## src/rtl/mem_arbiter_if.sv

```systemverilog
// Bus bundle between the CPU/DMA requesters, the arbiter and the single-port data RAM.
// Latency: none, wires only.
// Backpressure: requesters hold req and payload until they see their one-cycle ack.
interface mem_arbiter_if #(
  parameter int MEM_ADDR_WIDTH = 8,
  parameter int MEM_DATA_WIDTH = 8
);
  logic                      cpu_req;
  logic                      cpu_we;
  logic [MEM_ADDR_WIDTH-1:0] cpu_addr;
  logic [MEM_DATA_WIDTH-1:0] cpu_wdata;
  logic                      cpu_ack;
  logic [MEM_DATA_WIDTH-1:0] cpu_rdata;

  logic                      dma_req;
  logic                      dma_we;
  logic [MEM_ADDR_WIDTH-1:0] dma_addr;
  logic [MEM_DATA_WIDTH-1:0] dma_wdata;
  logic                      dma_ack;
  logic [MEM_DATA_WIDTH-1:0] dma_rdata;

  logic [MEM_ADDR_WIDTH-1:0] mem_addr;
  logic [MEM_DATA_WIDTH-1:0] mem_data_o;
  logic                      mem_WE;
  logic [MEM_DATA_WIDTH-1:0] mem_data_i;

  logic                      busy;
  logic                      owner;

  // Arbiter side
  modport slave (
    input  cpu_req, cpu_we, cpu_addr, cpu_wdata,
    input  dma_req, dma_we, dma_addr, dma_wdata,
    input  mem_data_i,
    output cpu_ack, cpu_rdata, dma_ack, dma_rdata,
    output mem_addr, mem_data_o, mem_WE, busy, owner
  );

  // Requester / memory side
  modport master (
    output cpu_req, cpu_we, cpu_addr, cpu_wdata,
    output dma_req, dma_we, dma_addr, dma_wdata,
    output mem_data_i,
    input  cpu_ack, cpu_rdata, dma_ack, dma_rdata,
    input  mem_addr, mem_data_o, mem_WE, busy, owner
  );
endinterface

```

## src/rtl/mem_arbiter.sv

```systemverilog
// Shares the single-port data RAM between the CPU memory stage and a DMA/debug port.
// Latency: request sampled in idle at cycle N -> one-cycle ack at N+3; grants at least 4 cycles apart.
// Backpressure: loser keeps its request pending; CPU has priority until DMA loses STARVE_LIMIT times in a row.
module mem_arbiter #(
  parameter int MEM_ADDR_WIDTH = 8,
  parameter int MEM_DATA_WIDTH = 8,
  parameter int STARVE_LIMIT   = 4
) (
  input logic          clk,
  input logic          arst,
  mem_arbiter_if.slave bus
);
  typedef enum logic [1:0] {
    ST_IDLE   = 2'd0,
    ST_ACCESS = 2'd1,
    ST_RESP   = 2'd2,
    ST_DONE   = 2'd3
  } state_t;

  localparam logic [3:0] LIMIT = 4'(STARVE_LIMIT);

  state_t                    state;
  logic [3:0]                starve_cnt;
  logic                      acc_we;
  logic                      any_req;
  logic                      grant_dma;
  logic                      sel_we;
  logic [MEM_ADDR_WIDTH-1:0] sel_addr;
  logic [MEM_DATA_WIDTH-1:0] sel_wdata;

  // Winner selection: CPU first, unless DMA is alone or has been starved long enough
  always_comb begin
    any_req   = bus.cpu_req | bus.dma_req;
    grant_dma = bus.dma_req & (~bus.cpu_req | (starve_cnt >= LIMIT));
    sel_we    = grant_dma ? bus.dma_we    : bus.cpu_we;
    sel_addr  = grant_dma ? bus.dma_addr  : bus.cpu_addr;
    sel_wdata = grant_dma ? bus.dma_wdata : bus.cpu_wdata;
  end

  // Four-phase transaction sequencer; every output is registered here
  always_ff @(posedge clk) begin
    if (arst) begin
      state          <= ST_IDLE;
      starve_cnt     <= '0;
      acc_we         <= 1'b0;
      bus.mem_addr   <= '0;
      bus.mem_data_o <= '0;
      bus.mem_WE     <= 1'b0;
      bus.owner      <= 1'b0;
      bus.busy       <= 1'b0;
      bus.cpu_ack    <= 1'b0;
      bus.dma_ack    <= 1'b0;
      bus.cpu_rdata  <= '0;
      bus.dma_rdata  <= '0;
    end else begin
      case (state)
        ST_IDLE: begin
          if (any_req) begin
            bus.mem_addr   <= sel_addr;
            bus.mem_data_o <= sel_wdata;
            bus.mem_WE     <= sel_we;
            acc_we         <= sel_we;
            bus.owner      <= grant_dma;
            bus.busy       <= 1'b1;
            // A CPU win only counts as a loss for DMA when DMA was actually asking
            if (grant_dma) begin
              starve_cnt <= '0;
            end else if (bus.dma_req && (starve_cnt < LIMIT)) begin
              starve_cnt <= starve_cnt + 4'd1;
            end
            state <= ST_ACCESS;
          end
        end
        ST_ACCESS: begin
          bus.mem_WE <= 1'b0;
          state      <= ST_RESP;
        end
        ST_RESP: begin
          // RAM read data arrives one cycle after the address, i.e. now
          if (!acc_we) begin
            if (bus.owner) bus.dma_rdata <= bus.mem_data_i;
            else           bus.cpu_rdata <= bus.mem_data_i;
          end
          if (bus.owner) bus.dma_ack <= 1'b1;
          else           bus.cpu_ack <= 1'b1;
          state <= ST_DONE;
        end
        ST_DONE: begin
          bus.cpu_ack <= 1'b0;
          bus.dma_ack <= 1'b0;
          bus.busy    <= 1'b0;
          state       <= ST_IDLE;
        end
        default: begin
          state <= ST_IDLE;
        end
      endcase
    end
  end
endmodule

```

## src/flat_wrapper.sv

```systemverilog
// flat-port wrapper written by rule: the top's interface ports become plain ports
module mem_arbiter_flat 
#(
  parameter int MEM_ADDR_WIDTH = 8,
  parameter int MEM_DATA_WIDTH = 8,
  parameter int STARVE_LIMIT   = 4
)
  (clk, arst, bus_cpu_req, bus_cpu_we, bus_cpu_addr, bus_cpu_wdata, bus_dma_req, bus_dma_we, bus_dma_addr, bus_dma_wdata, bus_mem_data_i, bus_cpu_ack, bus_cpu_rdata, bus_dma_ack, bus_dma_rdata, bus_mem_addr, bus_mem_data_o, bus_mem_WE, bus_busy, bus_owner);
  mem_arbiter_if #(.MEM_ADDR_WIDTH(MEM_ADDR_WIDTH), .MEM_DATA_WIDTH(MEM_DATA_WIDTH)) bus_i ();
  input logic clk;
  input logic arst;
  input wire logic [$bits(bus_i.cpu_req)-1:0] bus_cpu_req;
  input wire logic [$bits(bus_i.cpu_we)-1:0] bus_cpu_we;
  input wire logic [$bits(bus_i.cpu_addr)-1:0] bus_cpu_addr;
  input wire logic [$bits(bus_i.cpu_wdata)-1:0] bus_cpu_wdata;
  input wire logic [$bits(bus_i.dma_req)-1:0] bus_dma_req;
  input wire logic [$bits(bus_i.dma_we)-1:0] bus_dma_we;
  input wire logic [$bits(bus_i.dma_addr)-1:0] bus_dma_addr;
  input wire logic [$bits(bus_i.dma_wdata)-1:0] bus_dma_wdata;
  input wire logic [$bits(bus_i.mem_data_i)-1:0] bus_mem_data_i;
  output wire logic [$bits(bus_i.cpu_ack)-1:0] bus_cpu_ack;
  output wire logic [$bits(bus_i.cpu_rdata)-1:0] bus_cpu_rdata;
  output wire logic [$bits(bus_i.dma_ack)-1:0] bus_dma_ack;
  output wire logic [$bits(bus_i.dma_rdata)-1:0] bus_dma_rdata;
  output wire logic [$bits(bus_i.mem_addr)-1:0] bus_mem_addr;
  output wire logic [$bits(bus_i.mem_data_o)-1:0] bus_mem_data_o;
  output wire logic [$bits(bus_i.mem_WE)-1:0] bus_mem_WE;
  output wire logic [$bits(bus_i.busy)-1:0] bus_busy;
  output wire logic [$bits(bus_i.owner)-1:0] bus_owner;
  assign bus_i.cpu_req = bus_cpu_req;
  assign bus_i.cpu_we = bus_cpu_we;
  assign bus_i.cpu_addr = bus_cpu_addr;
  assign bus_i.cpu_wdata = bus_cpu_wdata;
  assign bus_i.dma_req = bus_dma_req;
  assign bus_i.dma_we = bus_dma_we;
  assign bus_i.dma_addr = bus_dma_addr;
  assign bus_i.dma_wdata = bus_dma_wdata;
  assign bus_i.mem_data_i = bus_mem_data_i;
  assign bus_cpu_ack = bus_i.cpu_ack;
  assign bus_cpu_rdata = bus_i.cpu_rdata;
  assign bus_dma_ack = bus_i.dma_ack;
  assign bus_dma_rdata = bus_i.dma_rdata;
  assign bus_mem_addr = bus_i.mem_addr;
  assign bus_mem_data_o = bus_i.mem_data_o;
  assign bus_mem_WE = bus_i.mem_WE;
  assign bus_busy = bus_i.busy;
  assign bus_owner = bus_i.owner;
  mem_arbiter #(.MEM_ADDR_WIDTH(MEM_ADDR_WIDTH), .MEM_DATA_WIDTH(MEM_DATA_WIDTH), .STARVE_LIMIT(STARVE_LIMIT)) u_core (.clk(clk), .arst(arst), .bus(bus_i));
endmodule
```

## config.mk

```make
export PLATFORM = ihp-sg13g2
export DESIGN_NAME = mem_arbiter_flat
export DESIGN_NICKNAME = d
export VERILOG_FILES = /design/src/rtl/mem_arbiter_if.sv /design/src/rtl/mem_arbiter.sv /design/src/flat_wrapper.sv
export SDC_FILE = /design/constraint.sdc
export NUM_CORES = 1
export LEC_CHECK = 0
export ABC_AREA = 1
export BUFFER_PORTS_ARGS = -buffer_cell sg13g2_buf_2
export CAP_MARGIN = 20
export CORE_ASPECT_RATIO = 2
export CORE_MARGIN = 24
export CORE_UTILIZATION = 45
export CTS_CLUSTER_DIAMETER = 120
export DETAILED_ROUTE_END_ITERATION = 6
export GPL_TIMING_DRIVEN = 0
export HOLD_SLACK_MARGIN = 0.1
export PLACE_DENSITY = 0.76
export SETUP_SLACK_MARGIN = 0.05
export SLEW_MARGIN = 20
export SYNTH_ARGS = -nofsm -noshare
export SYNTH_HDL_FRONTEND = slang
export SYNTH_SLANG_ARGS = --single-unit
```

## constraint.sdc

```tcl
create_clock -name clk -period 0.85 [get_ports clk]
set_input_delay 0.1275 -clock clk [delete_from_list [all_inputs] [get_ports clk]]
set_output_delay 0.1275 -clock clk [all_outputs]
set_load 0.005 [all_outputs]
```

==> summary.md, run 1 <==
| Metric | Value |
|---|---|
| Total power density per cell area | 795 nW/µm² |
| FP Rows | 33 |
| Largest voltage drop on the vdd net | approximately 7000 µV |
| Crit Path Category | flip-flop to flip-flop |
| Pin count of the biggest net entering global routing | 9 |
| Initial core utilization | 46.9% |
| Average cell area after synthesis | 17.3 µm² |
| RD Place Congestion | about 0.54 |
| Clock latency on the worst-skew pair | approximately 0.23 ns |
| Routed Wire Length | 10500 µm |
| Dpl cell area | 4910 µm² |
| Die outline width | between 100 and 150 µm |
| Maximum number of buffers from clock root to sink | 2 |
| Post-synthesis cell count | around 220 |
| DRC violation count after routing | 0 |
| Detailed Routing Iterations Pass 1 | 4 |
| Final Setup Violations | 38 |
| Number of buffers and inverters on the critical path | 5 |
| End of the worst register-to-register path | u_core.bus.dma_rdata[3] |
| Max FO, Critical Path | 8 |
| Share of final-layout standard cells stronger than drive strength 1 | 38.7% |
| Critical register-to-register path startpoint | u_core.state[0] |
| Netlist Area Pre-Place | 3760 µm² |
| Max Slew Vio Count | 0 |
| Slowest stage delay, CP | 0.19 ns |
| Setup repair after global routing missed its margin | yes |
| Remaining global-route overflow | 0 |
| Setup slack on the worst flop-to-flop path | -0.17 ns |
| Path depth of the worst reg2reg path | 9 |
| Most used flip-flop cell after synthesis | sg13g2_dfrbpq_1 |
| Count of buffers from port buffering | 82 |
| Area overhead of the layout relative to synthesis | 62.6% |
| Cells along the critical path | buf_4 -> buf_8 -> nor2_2 -> nand3_1 -> buf_2 -> buf_8 -> buf_16 -> o21ai_1 -> a21oi_1 |
| Cell types occupying the most area after synthesis | sg13g2_dfrbpq_1, sg13g2_a21oi_1, sg13g2_o21ai_1 |
| Final Hold Vio Count | 0 |
| Relative max-transition margin | 91.2% |
| Number of buffers created by CTS | 9 |
| Overall fraction of global-route tracks in use | 7.35% |
| Critical path endpoint category | flip-flop |
| Tightest hold margin | roughly 0.11 ns |
| N_taps | 0 |
| Class of the most critical hold timing path | primary input to flip-flop |
| Final worst-path setup slack | -0.169 ns |
| Via count of the first global-routing pass | slightly above 2k |
| Cell variety after synth | 20 |
| TritonCTS clock tree | done |
| Die H | 177 µm |
| Status | complete, but fails checks |
| Cell count along the critical path | 9 |
| Die footprint | around 20000 µm² |
| Final worst path period need | 1.02 ns |
| Part of the cycle the worst path needs | 120% |
| CTS clock-pin slew for the worst setup and hold paths | 0.05 ns |
| Placeable core area | 8020 µm² |
| Gate family responsible for the most delay along the worst path | buffers and inverters |
| Synthesized flop and latch total | 44 |
| Worst Hold Path Cells | 3 |
| Maximum capacitance violations | 0 |
| Hold worst-path end | u_core.bus.mem_data_o[6] |
| Detailed placer's ending HPWL | 7440 µm |
| Library cell used as clock root buffer | sg13g2_buf_4 |
| Dominant cell type by count on the critical path | sg13g2_buf_8 |
| Worst EP arrival | 1.13 ns |
| Number of H-tree levels | 3 |
| Global-route wire length before repair | approximately 15000 µm |
| Static Leakage | 176 nW |
| DR WL/cell | roughly 25 µm |
| Antenna Violating Nets Remaining | 0 |
| Initial antenna violation count | 0 |
| Number of top-level pins | between 80 and 90 |
| Min-Delay Startpoint | bus_dma_wdata[6] |
| Setup WS pre-CTS | -0.792 ns |
| Violated checks | negative setup slack |
| Setup total negative slack | -3.98 ns |
| Via count normalized by instance count | 5.02 |
| Largest area contributor in the synthesized netlist | sg13g2_dfrbpq_1 |
| Highest-delay cell along the critical path | sg13g2_dfrbpq_2 |
| Yosys warnings | 1 |
| Peak Freq | 982 MHz |
| Clock sink count | 44 |
| Share of Yosys cell area claimed by the top area cell type | 57.3% |
| Total Nets Final | 460 |
| Sequential area share after synthesis | 57.3% |
| Worst setup skew after layout | ~0.0053 ns |
| Pins over their fanout limit | 0 |
| Iteration-0 DRC Markers | 119 |
| Startpoint Class | flip-flop |
| N_diodes | 0 |
| Final instance area | roughly 6000 µm² |
| WP data required | 0.96 ns |
| Slew @ Worst Pin | 0.220 ns |
| Count of vias placed by the detailed router | about 2.1k |
[metal layers]
layer | wire [µm] | GRT usage (%)
Metal2 | 6280 | 21.8
Metal3 | 3850 | 9.01
Metal4 | 322 | 0.167
Metal5 | 0 | 0
[how the worst max path moves through the flow]
stage                                from                       end  slack [ns]
after detailed placement  u_core.state[0]  u_core.bus.mem_data_o[2]       -0.79
after global routing      u_core.state[0]   u_core.bus.dma_rdata[3]       -0.22
after global placement    u_core.state[0]  u_core.bus.mem_data_o[5]        -0.1
after floorplan           u_core.state[1]  u_core.bus.mem_data_o[0]      -0.003
after CTS                 u_core.state[1]  u_core.bus.mem_data_o[2]       -0.17
final                     u_core.state[0]   u_core.bus.dma_rdata[3]       -0.17
[cell families after synthesis]
logic type	count (synthesis)	synth area share (%)
other	1	0.193
AOI/OAI and AO/OA	90	23.7
buffers and inverters	38	9.21
DFF	44	57.3
and+or+nand+nor	45	9.59
[worst register-to-register path, stage by stage (launching register included)]
cell and delay, ns:
sg13g2_dfrbpq_2 0.19, sg13g2_buf_4 0.08, sg13g2_buf_8 0.07, sg13g2_nor2_2 0.05, sg13g2_nand3_1 0.07, sg13g2_buf_2 0.10
sg13g2_buf_8 0.08, sg13g2_buf_16 0.07, sg13g2_o21ai_1 0.12, sg13g2_a21oi_1 0.06
[synth_stat cells (2+ instances only)]
cell,number
sg13g2_buf_8,3
sg13g2_nor3_1,3
sg13g2_dfrbpq_1,44
sg13g2_a21oi_2,14
sg13g2_nor2_1,9
sg13g2_nand2_1,22
sg13g2_buf_2,7
sg13g2_inv_1,24
sg13g2_nand2_2,2
sg13g2_nand3_1,5
sg13g2_nor2b_1,2
sg13g2_o21ai_1,35
sg13g2_a21oi_1,41
[cells in the final DEF (no fill, tap or decap), types with 3 or more instances in the layout]
cell and count:
sg13g2_buf_8 10, sg13g2_o21ai_1 35, sg13g2_nor2_2 3, sg13g2_buf_16 7
sg13g2_a21oi_1 29, sg13g2_a21oi_2 26, sg13g2_dfrbpq_1 40, sg13g2_dfrbpq_2 4
sg13g2_nand2_2 4, sg13g2_buf_4 13, sg13g2_inv_1 28, sg13g2_dlygate4sd3_1 26
sg13g2_nand3_1 5, sg13g2_tiehi 44, sg13g2_nor2_1 7, sg13g2_buf_1 18
sg13g2_buf_2 89, sg13g2_nand2_1 20
[per-stage QoR]
stage	total power [mW]	cells	utilization, %
finish	4.87	416	76.3
floorplan	3.41	261	-
detailed placement	3.71	355	61.2
CTS	4.75	408	71.6
global route	5.05	416	76.3
global placement	3.67	343	60.1
[what timing repair did]
item,4_1_cts,5_1_grt
pin swaps,6,16
setup buffers,19,5
resized for setup,31,37
setup endpoints to repair,38,40
hold endpoints to repair,21,5
hold buffers,21,5
[cell type report]
class                      count  area [µm²]
sequential                    44        2160
fill                         336        1900
timing repair buffer         142        1760
multi-input combinational    135        1340
tie                           44         319
buffer                        12         216
inverter                      26         167
clock buffer                   9         131
clock inverter                 4        21.8
[flip-flops by register name, summed over array words and instances, names as in the netlist, 2 cells and up]
name / cells
u_core.starve_cnt: 4
u_core.bus.dma_rdata: 8
u_core.bus.mem_addr: 8
u_core.bus.mem_data_o: 8
u_core.bus.cpu_rdata: 8
u_core.state: 2
[power breakdown]
group	switching [mW]	total (mW)	internal [mW]
clock network	0.461	0.864	0.403
logic	0.415	0.940	0.525
registers	0.0571	3.06	3.00
total	0.933	4.87	3.93
(Power assumes the default switching activity.)
==> run 2, diff against run 1 <==
--- a/config.mk
+++ b/config.mk
@@ -5,12 +5,11 @@
 export SDC_FILE = /design/constraint.sdc
 export NUM_CORES = 1
 export LEC_CHECK = 0
-export ABC_AREA = 1
 export BUFFER_PORTS_ARGS = -buffer_cell sg13g2_buf_2
 export CAP_MARGIN = 20
 export CORE_ASPECT_RATIO = 2
 export CORE_MARGIN = 24
-export CORE_UTILIZATION = 45
+export CORE_UTILIZATION = 46
 export CTS_CLUSTER_DIAMETER = 120
 export DETAILED_ROUTE_END_ITERATION = 6
 export GPL_TIMING_DRIVEN = 0
==> run 2 against run 1 <==
Effect of this change:
- the run still ends with negative setup slack unresolved
- die area grew 3.2%
- final cell count shrank 1.4%
- non-clock buffer count shrank 13
- critical path depth grew 1
- final area grew 5.0%
- clock skew grew 0.0017 ns
- via count grew 7.4%
- sequential share of layout area shrank 1.8 points
- fmax shrank 4.6%
- clock power grew 8.3%
- worst hold slack gained 0.0071 ns
- synthesized cell count grew 4.6%
- critical path type unchanged
==> summary.md, run 2 <==
| Metric | Value |
|---|---|
| Average cell area after synthesis | roughly 18 µm² |
| Simple logic cell fraction of the synthesized area | between 30% and 40% |
| Number of buffers created by CTS | 9 |
| Initial core utilization | between 40% and 50% |
| Slew @ Worst Pin | 0.253 ns |
| Global-route wire length before repair | 16100 µm |
| Via count of the first global-routing pass | 2173 |
| Cells along the critical path | buf_8 -> buf_16 -> nor2_2 -> o21ai_1 -> buf_4 -> buf_16 -> buf_16 -> buf_16 -> nor3_2 -> nor4_2 |
| Remaining global-route overflow | 0 |
| Initial antenna violation count | 0 |
| Final Hold Vio Count | 0 |
| Sequential area share after synthesis | 53.4% |
| Max FO, Critical Path | 8 |
| Dominant cell type by count on the critical path | sg13g2_buf_16 |
| Number of H-tree levels | 3 |
| Share of the synthesized area in compound gates (AO/OA/AOI/OAI) | slightly below 8% |
| DRC violation count after routing | 0 |
| Most common cell in the netlist | sg13g2_dfrbpq_1 |
| Worst EP arrival | 1.17 ns |
| Overall fraction of global-route tracks in use | 7.40% |
| Count of vias placed by the detailed router | approximately 2.2k |
| Die footprint | slightly above 20000 µm² |
| Detailed Routing Iterations Pass 1 | 4 |
| Relative max-transition margin | 89.9% |
| Metal4 layer wire length in the routed design | 477 µm |
| Worst setup skew after layout | 0.00694 ns |
| Routed Wire Length | 11100 µm |
| Commonest non-fill, non-tap cell in the layout | sg13g2_buf_2 |
| DR WL Metal3 | approximately 4000 µm |
| Class of the most critical hold timing path | primary input to flip-flop |
| Synthesized flop and latch total | 44 |
| Area overhead of the layout relative to synthesis | 59.2% |
| Largest voltage drop on the vdd net | a little over 5000 µV |
| WP data required | 0.95 ns |
| Via count normalized by instance count | 5.47 |
| Pin count of the biggest net entering global routing | 9 |
| RD Place Congestion | 0.512 |
| Total power density per cell area | 803 nW/µm² |
| Pins over their fanout limit | 0 |
| CTS clock-pin slew for the worst setup and hold paths | 0.05 ns |
| Final worst path period need | 1.07 ns |
| N_taps | 0 |
| Highest-delay cell along the critical path | sg13g2_dfrbpq_1 |
| Peak Freq | 936 MHz |
| Static Leakage | 182 nW |
| XOR/XNOR Fraction of Synth Area | 0.359% |
| Maximum number of buffers from clock root to sink | 2 |
| N_diodes | 0 |
| Slowest stage delay, CP | 0.19 ns |
| Share of final-layout standard cells stronger than drive strength 1 | 46.3% |
| Metal2 wire length | 6560 µm |
| Final Setup Violations | 39 |
| Number of buffers and inverters on the critical path | 6 |
| Clock sink count | 44 |
| TritonCTS clock tree | done |
| Post-synthesis cell count | between 200 and 250 |
| Total Nets Final | 451 |
| # placed instances | 368 |
| Startpoint Class | flip-flop |
| Post-layout instance count excluding filler cells | 410 |
| Max Slew Vio Count | 0 |
| Setup repair after global routing missed its margin | yes |
| Status | complete, but fails checks |
| Die outline width | between 100 and 150 µm |
| Number of top-level pins | 83 |
| Most used flip-flop cell after synthesis | sg13g2_dfrbpq_1 |
| Post-synthesis mux area share | 0.449% |
| Setup total negative slack | -6.56 ns |
| Antenna Violating Nets Remaining | 0 |
| Cell variety after synth | 31 |
| Maximum capacitance violations | 0 |
| Gate family responsible for the most delay along the worst path | buffers and inverters |
| Library cell used as clock root buffer | sg13g2_buf_4 |
| FP Rows | 34 |
| Die H | 181 µm |
| Highest metal layer with signal wires | Metal4 |
| Iteration-0 DRC Markers | 139 |
| Netlist Area Pre-Place | 4040 µm² |
| Cell types occupying the most area after synthesis | sg13g2_dfrbpq_1, sg13g2_nor3_1, sg13g2_nor4_2 |
| Count of buffers from port buffering | 81 |
| Final instance area | around 6400 µm² |
| List of most frequent post-synthesis cells | sg13g2_dfrbpq_1, sg13g2_nor3_1, sg13g2_nand2_1 |
| Dpl cell area | 5380 µm² |
| Crit Path Category | flip-flop to flip-flop |
| Placeable core area | ~8500 µm² |
| Critical path endpoint category | flip-flop |
| Detailed placer's ending HPWL | ~8100 µm |
| Violated checks | negative setup slack |
| Count of filler cells inserted in the layout | ~380 |
| Yosys warnings | 1 |
| Clock latency on the worst-skew pair | 0.23 ns |
| Most frequent cells in the layout | sg13g2_buf_2, sg13g2_tiehi, sg13g2_dfrbpq_1 |
| Share of Yosys cell area claimed by the top area cell type | 53.4% |
| Largest area contributor in the synthesized netlist | sg13g2_dfrbpq_1 |
| Main combinational cell family by area after synthesis | simple AND/OR/NAND/NOR gates |
| Part of the cycle the worst path needs | 126% |
| Setup WS pre-CTS | -0.919 ns |
| Final worst-path setup slack | -0.218 ns |
| DR WL/cell | 27.1 µm |
[run 2: power breakdown]
part / internal [mW] / switching [mW]
Sequential: 3.00 / 0.0622
Clock: 0.443 / 0.492
Combinational: 0.655 / 0.506
Total: 4.10 / 1.06
[run 2: repair_timing]
action | in CTS | in global routing
gates resized for setup | 72 | 10
pin swaps | 23 | 12
setup endpoints to repair | 44 | 41
setup buffers | 18 | 0
hold endpoints to repair | 17 | 0
hold buffers | 9 | 0
[run 2: layer usage]
layer | global-route usage, % | vias up
Metal5 | 0 | -
Metal4 | 0 | 0
Metal3 | 9.49 | 69
Metal2 | 21.2 | 1025
Metal1 | - | 1148
[run 2: worst min-delay path: cells and delay by family]
family,cells,cell delay [ns]
buf+inv,1,0.06
simple gates,2,0.13
[run 2: area by class of cell]
type	count	area, µm²	area share, %
inverters	6	45.4	0.706
plain buffers	17	299	4.66
clock buffers	12	152	2.37
flip-flops and latches	44	2160	33.6
repair buffers	124	1540	24.0
clock inverters	4	21.8	0.339
tie cells	44	319	4.97
multi-input cells	159	1890	29.4
[run 2: path summary, 6_finish.rpt]
| kind | start | endpoint | slack [ns] | cells after the start |
|---|---|---|---|---|
| worst max-delay path | u_core.state[0] | u_core.bus.mem_addr[5] | -0.22 | 10 |
| worst min-delay path | bus_dma_addr[2] | u_core.bus.mem_addr[2] | 0.12 | 3 |
| worst max register to register | u_core.state[0] | u_core.bus.mem_addr[5] | -0.22 | 10 |
| worst min register to register | u_core.bus.dma_ack | u_core.bus.dma_ack | 0.29 | 2 |
[run 2: cell families after synthesis]
| logic type | after synthesis |
|---|---|
| AND/OR/NAND/NOR | 124 |
| flip-flops | 44 |
| AO/OA/AOI/OAI | 33 |
| buffers and inverters | 24 |
| XOR/XNOR | 1 |
| multiplexers | 1 |
| other | 1 |
[run 2: through the flow]
stage                     power [mW]  hold WS, ns  util [%]
after detailed placement        3.89        0.275      63.2
after floorplan                 3.55        0.199         -
after CTS                       5.13        0.105      74.6
final                           5.16        0.120      75.5
after global routing            5.36        0.101      75.5
after global placement          3.83        0.273      61.8
